===== src/rtl/pico_ctrl_sequencer.sv =====
// Tiny ROM-driven control sequencer: conditional jumps and output-register writes
// gated by synchronized condition inputs, with an IDLE/RUN/HALTED run controller.
module pico_ctrl_sequencer #(
  parameter int          ADDR_W   = 5,
  parameter int unsigned RESET_PC = 0
) (
  input  logic              clk,
  input  logic              reset,
  input  logic              start,
  input  logic              halt,
  input  logic              step_en,
  input  logic [7:0]        cond_in,
  input  logic [15:0]       rom_data,
  output logic [ADDR_W-1:0] rom_addr,
  output logic [7:0]        reg0_out,
  output logic [7:0]        reg1_out,
  output logic [7:0]        reg2_out,
  output logic [7:0]        reg3_out,
  output logic              wr_strobe,
  output logic [1:0]        wr_sel,
  output logic              busy
);

  typedef enum logic [1:0] {IDLE, RUN, HALTED} state_t;

  localparam logic [1:0] ACT_JUMP  = 2'b01;
  localparam logic [1:0] ACT_WRITE = 2'b10;

  state_t              state, state_nx;
  logic [ADDR_W-1:0]   pc, pc_nx;
  logic [7:0]          sync1, sync2;
  logic [3:0][7:0]     regs;
  logic                exec, cond_true, do_jump, do_write;

  logic [3:0]          f_cond;
  logic [1:0]          f_act;
  logic [1:0]          f_sel;
  logic [7:0]          f_op;

  assign f_cond = rom_data[15:12];
  assign f_act  = rom_data[11:10];
  assign f_sel  = rom_data[9:8];
  assign f_op   = rom_data[7:0];

  // halt wins over start everywhere; IDLE ignores halt alone
  always_comb begin
    state_nx = state;
    unique case (state)
      IDLE, HALTED: if (start && !halt) state_nx = RUN;
      RUN:          if (halt)           state_nx = HALTED;
      default:                          state_nx = IDLE;
    endcase
  end

  // only the 2nd synchronizer stage feeds the condition test
  always_comb begin
    exec      = (state == RUN) && step_en && !halt;
    cond_true = (sync2[f_cond[3:1]] == f_cond[0]);
    do_jump   = exec && cond_true && (f_act == ACT_JUMP);
    do_write  = exec && cond_true && (f_act == ACT_WRITE);
    pc_nx     = do_jump ? f_op[ADDR_W-1:0] : pc + ADDR_W'(1);
  end

  always_ff @(posedge clk) begin
    if (reset) begin
      state     <= IDLE;
      pc        <= ADDR_W'(RESET_PC);
      sync1     <= '0;
      sync2     <= '0;
      regs      <= '0;
      wr_strobe <= 1'b0;
      wr_sel    <= '0;
    end else begin
      state     <= state_nx;
      sync1     <= cond_in;
      sync2     <= sync1;
      wr_strobe <= do_write;
      if (exec) pc <= pc_nx;
      if (do_write) begin
        regs[f_sel] <= f_op;
        wr_sel      <= f_sel;
      end
    end
  end

  assign rom_addr = pc;
  assign reg0_out = regs[0];
  assign reg1_out = regs[1];
  assign reg2_out = regs[2];
  assign reg3_out = regs[3];
  assign busy     = (state == RUN);

endmodule


===== config.mk =====
export PLATFORM = asap7
export DESIGN_NAME = pico_ctrl_sequencer
export DESIGN_NICKNAME = d
export VERILOG_FILES = /design/src/rtl/pico_ctrl_sequencer.sv
export SDC_FILE = /design/constraint.sdc
export NUM_CORES = 1
export LEC_CHECK = 0
export ABC_CLOCK_PERIOD_IN_PS = 495
export BUFFER_PORTS_ARGS = -buffer_cell BUFx4_ASAP7_75t_R
export CORE_MARGIN = 1
export CORE_UTILIZATION = 34
export CORNER = BC
export DETAILED_ROUTE_END_ITERATION = 12
export PLACE_DENSITY = 0.68
export SYNTH_ARGS = -nofsm -noshare
export SYNTH_HDL_FRONTEND = slang
export SYNTH_SLANG_ARGS = --single-unit

===== constraint.sdc =====
# times in ps, capacitances in fF
create_clock -name clk -period 495 [get_ports clk]
set_input_delay 99 -clock clk [delete_from_list [all_inputs] [get_ports clk]]
set_output_delay 99 -clock clk [all_outputs]
set_load 5 [all_outputs]

### Yosys cells after proc, flatten, opt, wreduce, memory -nomap -nowiden

Index checks and enable logic that the tools add are counted.

* latch bits: 0
* register bits: 58
* memory bits (writable): 0
* input bits: 29
* output and inout port bits: 41
* bits in read-only memories: 0
* memories: 0

* reduce and logical (&&, ||, !) cells: 11
* equality and inequality tests: 7
* bitwise operators: 0
* shift-type cells: 0
* multiplexer cells: 9
* div/mod/pow operators: 0
* $lt $le $gt $ge: 3
* multiply operators: 0
* $add $sub $neg: 1

Operators by type and width (count)
* bitwise mux 32 bit: 1
* demux 8 bit (select 2 bit): 1
* two-way mux 8 bit: 1
* logical AND 1 bit: 7
* adder 5 x 1 -> 5 bit, second input constant: 1
* two-way mux 5 bit: 1
* equality test 2 x 1 -> 1 bit, second input constant: 2
* equality test 2 bit, second input constant: 2
* less-than comparator 3 x 4 -> 1 bit, second input constant: 1
* two-way mux 2 bit: 2
* != test 2 bit, second input constant: 2
* case mux 2 bit (2 select lines): 1
* binary-select mux 1 bit (select 3 bit): 1
* less-than comparator 2 x 3 -> 1 bit, second input constant: 1
* >= comparator 2 x 1 -> 1 bit, second input constant: 1
* zero test 2 bit: 1
* AND reduction 2 bit: 1
* OR reduction 2 bit: 1
* equality test 1 bit: 1
* zero test 1 bit: 1
* two-way mux 1 bit: 1

### Depth between registers and ports, before layout

Gate-level depths: netlist of the first run.

* depth in word-level cells: 6
* mapped depth: 9
* depth with buffers taken out: 6

### Least setup slack after synthesis of the first run

No wires, ideal clock.

* path type: input-to-reg
* start point: in rom_data[14]
* end point: reg regs, in the netlist reg1_out[0]
* required time: 479.8 ps
* path slack: 224.2 ps
* library setup time: 15.2 ps
* stages: 9
* buffers on the path: 3
* arrival time: 255.6 ps
* cells stage by stage: BUFx6f -> NAND2x1 -> OA211x2 -> OR2x2 -> BUFx6f -> OA211x2 -> BUFx6f -> NOR2x1 -> OA211x2

* word-level cells in the longest chain between the ends: 5

RTL lines
* start, declared: line 13 `input logic [15:0] rom_data,`
* binary-select mux 1 bit (select 3 bit): line 58 `cond_true = (sync2[f_cond[3:1]] == f_cond[0]);`
* two-way mux 1 bit (implied by the code): line 58
* equality test 1 bit: line 58
* logical AND 1 bit (2 in a row): line 60 `do_write = exec && cond_true && (f_act == ACT_WRITE);`
* end signal, assigned by index: line 80 `regs[f_sel] <= f_op;`
* end, declared: line 32 `logic [3:0][7:0] regs;`

No other way between the ends. The select of a mux whose other input is x is not followed.
A chain may end at the register's enable or synchronous reset.

### Final worst setup path of the first run

* start point: in step_en
* end point: reg regs, in the netlist reg3_out[1]

* word-level cells in the longest chain between the ends: 4

RTL lines
* start, declared: line 11 `input logic step_en,`
* logical AND 1 bit (2 in a row): line 57 `exec = (state == RUN) && step_en && !halt;`
* logical AND 1 bit (2 in a row): line 60

No other way between the ends.

==> reports/results.tsv, run 1 <==
metric	value	unit
drv_cap	0	
worstSetupStartpointType	primary input	
slew_viol_final	0	
yosys_warnings	1	
max_freq	3.79	GHz
slowest_delay	47	ps
rsz0062_at_grt	no	
avgViaCountPerCell	6.48	
clockBufferDepth	2	
die_y	12.7	um
cts.repair.resized	0	
grt_util_all_layers	0.0610	
fin_crit	264	ps
ff2ff_setup_slack	253	ps
netlist_area	39.0	um2
wirelength	789	um
io_buffers	69	
finClkSkew	2.10	ps
power_frac_seq	0.483	
cts.sinks	58	
clock_latency	45	ps
worstSetupPathType	primary input to register	
syn_nets	334	
drive_gt1_frac	0.424	
grt_max_degree	49	
setup_viol_count_final	0	
ant_nets	0	
worstPathArrival	299	ps
ir_drop	2920	uV
worstHoldPathCells	1	
min_to	sync2[6]	
sw_frac_of_total	0.221	
die_x	12.7	um
ys_seq_area_frac	0.433	
instances_no_fill	446	
n_antenna_cell	0	
syn_inst	305	
hpwl	584	um
clkTransAtPathRegs	14	ps
syn_to_final_growth	23.9	%
num-nets-final	394	
drcViolationCount	0	
crit_chain	BUFx4 -> INVx1 -> OR4x1 -> OR4x1 -> OR4x1 -> NAND2x2 -> OA211x2	
hold_path_startpoint	sync1[6]	
p_leak	34.0	nW
cts_max_level	3	
layout_common_cells	BUFx4, INVx1, DFFHQNx1, OA211x2, OR3x1	
slowest_stage	OR4x1	
ios	70	
clkPwrFrac	0.423	
yosysUniqueCellTypes	31	
clockRootBuffer	BUFx4	
synthArstFlopShare	0	
cts_hold_buf	0	
row_count	39	
grt_pass1_vias	2535	
gr-total-overflow	0	
cts_buffers	9	
path_max_fanout	9	
avgSynthCellArea	0.128	um2
post-route-period-util	0.533	
power.density	7860	nW/um2
cp-end-kind	register	
synth-seq-cells	58	
core_area	112	um2
grt_pass1_wl	1260	um
worst_pin_slew	204	ps
rr_startpoint	state[0]	
switchingPower	0.0000839	W
timing.critical_path.mode_cell	OR4x1	
first_pass_iters	3	
max-slew-margin-rel	0.362	
setup_tns	0	ps
worst_ep_required_time	530	ps
reg2regPathDepth	6	
pwr-share-comb	0.094	
r2r-end	reg1_out[5]	
cts_setup_buffers	0	
vias	2888	
status	completed	
start_util	0.349	
synthFlopType	DFFHQNx1	
final_common_cell	BUFx4	
place.gp.congestion	0.538	
p_int	0.000296	W
wl_per_cell	1.77	um
hold_path_class	register to register	
die_area	162	um2
tritoncts	built	
hold_viol_final	0	
drt_iter0_drc	85	
dp_cells	432	
metal layers:
layer	vias to the layer above	wire length, um	track usage
M1	1155	-	-
M2	1500	331	0.150
M3	206	328	0.101
M4	27	108	0.0342
M5	0	20	0.0177
M6	0	0	0
M7	-	0	0
critical path, delay by kind of cell:
kind / cells / cell delay (ps)
AO/OA/AOI/OAI: 1 / 24
buffers and inverters: 2 / 21
AND/OR/NAND/NOR: 4 / 152
power groups by stage:
stage	combinational [W]	sequential (W)	clock (W)
after floorplan	0.0000232	0.000189	0
final	0.0000358	0.000184	0.000161
after CTS	0.0000359	0.000184	0.000162
after global routing	0.0000374	0.000184	0.000167
after detailed placement	0.0000358	0.000189	0
after global placement	0.0000356	0.000189	0
registers in the layout, summed over array words and instances, names as in the netlist, 2 cells and up:
register / cells
reg0_out: 8
reg1_out: 8
reg2_out: 8
reg3_out: 8
sync1: 8
sync2: 8
rom_addr: 5
state: 2
wr_sel: 2
worst max path at each step:
stage | startpoint | endpoint | slack [ps] | depth (start not counted)
global route | halt | reg1_out[5] | 226 | 7
CTS | reset | rom_addr[2] | 234 | 5
global placement | halt | reg1_out[6] | 183 | 7
finish | step_en | reg3_out[1] | 231 | 7
detailed placement | halt | reg1_out[3] | 182 | 7
floorplan | rom_data[14] | reg1_out[0] | 224 | 9
area by class of cell:
type	count	area, um2
Fill cell	581	63.7
Inverter	58	2.54
Sequential cell	58	16.9
Multi-Input combinational cell	169	17.7
Clock buffer	14	1.94
Timing Repair Buffer	69	7.04
Tap cell	78	2.27
cells by family (layout without fill, tap and decap cells):
family,count (synthesis),count (layout),synth area share
xor+xnor,1,1,0.00411
flops,58,58,0.433
buf+inv,78,141,0.115
compound gates,71,71,0.219
simple gates,97,97,0.229
stage by stage:
stage           util  cell area, um2  power [W]  hold WS [ps]  setup slack [ps]
5_1_grt        0.432            48.4   0.000388          32.1               226
4_1_cts        0.432            48.4   0.000382          30.9               234
6_report       0.432            48.4   0.000380          31.9               231
3_5_place_dp   0.414            46.4   0.000225          33.0               182
3_3_place_gp   0.414            46.4   0.000225          33.0               183
2_1_floorplan      -            39.0   0.000212          32.8               224
synth_stat cells (4+ instances only):
cell type,n,area (um2)
AND3x1,7,0.612
BUFx2,11,0.802
NAND2x1,6,0.525
AND4x1,9,0.919
NOR2x1,20,1.75
OR3x1,26,2.27
INVx1,58,2.54
AO21x1,10,0.875
OA211x2,42,4.90
DFFHQNx1,58,16.9
AND2x2,17,1.49
OR4x1,4,0.408
OA21x2,4,0.408
BUFx6f,6,0.875
No activity file was read; power rests on OpenSTA's default activity.
==> run 2: changes to the inputs <==
- ABC_CLOCK_PERIOD_IN_PS: 495 -> 270
- clock period: 495 -> 270 ps (I/O delays scaled with it)
==> run 2 against run 1 <==
  * Routed wire length is 0.25% higher
  * Worst setup slack worse by 180 ps
  * First-iteration DRC count decreased by 21%
  * Sequential power up 83%
  * Final cell count increased by 1.6%
  * Count of clock-buffer cells in the layout did not move
  * Clock power up 91%
  * Via count down 1.6%
==> reports/results.tsv, run 2 (same netlist as run 1, synthesis figures left out) <==
metric	value	unit
path_max_fanout	15	
die_y	12.7	um
worstSetupPathType	register to register	
cts_max_level	3	
cts.repair.resized	0	
min_to	sync1[7]	
max_freq	4.50	GHz
die_x	12.7	um
fill_cells	564	
pwr-share-comb	0.094	
cts_hold_buf	0	
max-slew-margin-rel	0.758	
wl_per_cell	1.75	um
crit_chain	INVx1 -> AND4x2 -> AND5x1 -> OA21x2 -> NOR2x1 -> OA211x2	
slowest_delay	46	ps
crit_buf_inv	1	
reg2regPathDepth	6	
place.gp.congestion	0.547	
n_antenna_cell	0	
ant_nets	0	
rr_startpoint	state[0]	
drcViolationCount	0	
power.density	14500	nW/um2
tritoncts	built	
ios	70	
worstHoldPathCells	2	
worstPathArrival	266	ps
vias	2841	
r2r-end	reg0_out[5]	
p_leak	34.8	nW
gr-total-overflow	0	
post-route-period-util	0.822	
wirelength	791	um
slew_viol_final	0	
grt_util_all_layers	0.0599	
avgViaCountPerCell	6.27	
layout_common_cells	BUFx4, INVx1, DFFHQNx1, OA211x2, OR3x1	
ff2ff_setup_slack	48	ps
start_util	0.349	
worst_pin_slew	77.5	ps
clkPwrFrac	0.432	
holdWs	25.6	ps
drive_gt1_frac	0.435	
cts_setup_buffers	0	
first_pass_iters	3	
hold_viol_final	0	
grt_pass1_vias	2576	
cp-end-kind	register	
drt_iter0_drc	67	
num-nets-final	401	
worst_ep_required_time	314	ps
status	completed	
io_buffers	69	
ir_drop	4200	uV
slowest_stage	DFFHQNx1	
p_int	0.000556	W
clkTransAtPathRegs	14	ps
drv_cap	0	
setup_viol_count_final	0	
worstSetupStartpointType	register	
row_count	39	
grt_max_degree	33	
switchingPower	0.000155	W
core_area	112	um2
syn_to_final_growth	25.6	%
finClkSkew	2.29	ps
final_common_cell	BUFx4	
clockBufferDepth	2	
fin_crit	222	ps
cts.sinks	58	
cts_buffers	9	
crit_start	state[0]	
setup_tns	0	ps
grt_pass1_wl	1240	um
crit_family	simple AND/OR/NAND/NOR gates	
hpwl	610	um
clock_latency	45	ps
power_frac_seq	0.474	
die_area	162	um2
clockRootBuffer	BUFx4	
hold_path_startpoint	cond_in[7]	
rsz0062_at_grt	no	
sw_frac_of_total	0.218	
hold_path_class	primary input to register	
## run 2: layout make-up
type                       count  area, um2  area share
inverter                      58       2.54      0.0517
multi-input combinational    169       17.7       0.360
sequential                    58       16.9       0.345
timing repair buffer          76       7.65       0.156
tap                           78       2.27      0.0464
clock buffer                  14       2.01      0.0410
## run 2: worst max-delay path by stage
stage               slack, ps  depth (start not counted)          end
floorplan                  44                          9  reg1_out[0]
global placement           21                          8  rom_addr[1]
detailed placement         19                          8  rom_addr[1]
CTS                        50                          7  rom_addr[1]
global route               41                          6  reg1_out[3]
finish                     48                          6  reg0_out[5]
## run 2: per-stage QoR
stage          power [W]  utilization  setup WS, ps  area, um2  std cells
6_report        0.000711        0.438          48.0       49.0        453
5_1_grt         0.000726        0.438          41.1       49.0        453
4_1_cts         0.000715        0.438          50.1       49.0        453
3_5_place_dp    0.000414        0.420          18.8       47.0        439
3_3_place_gp    0.000414        0.420          20.8       47.0        439
2_1_floorplan   0.000389            -          44.2       39.0        305
## run 2: routing by layer
metal	vias up	part of all wire	GRT usage	wire (um)
M2	1465	0.43	0.146	340
M7	-	0	0	0
M4	27	0.11	0.0276	84
M1	1169	-	-	-
M3	180	0.43	0.104	343
M6	0	0	0	0
M5	0	0.028	0.0194	22
## run 2: power groups by stage
stage	Combinational (W)	Sequential [W]	Clock [W]
after floorplan	0.0000425	0.000347	0
after global placement	0.0000665	0.000347	0
after detailed placement	0.0000671	0.000347	0
after CTS	0.0000671	0.000337	0.000311
after global routing	0.0000698	0.000337	0.000319
final	0.0000667	0.000337	0.000307
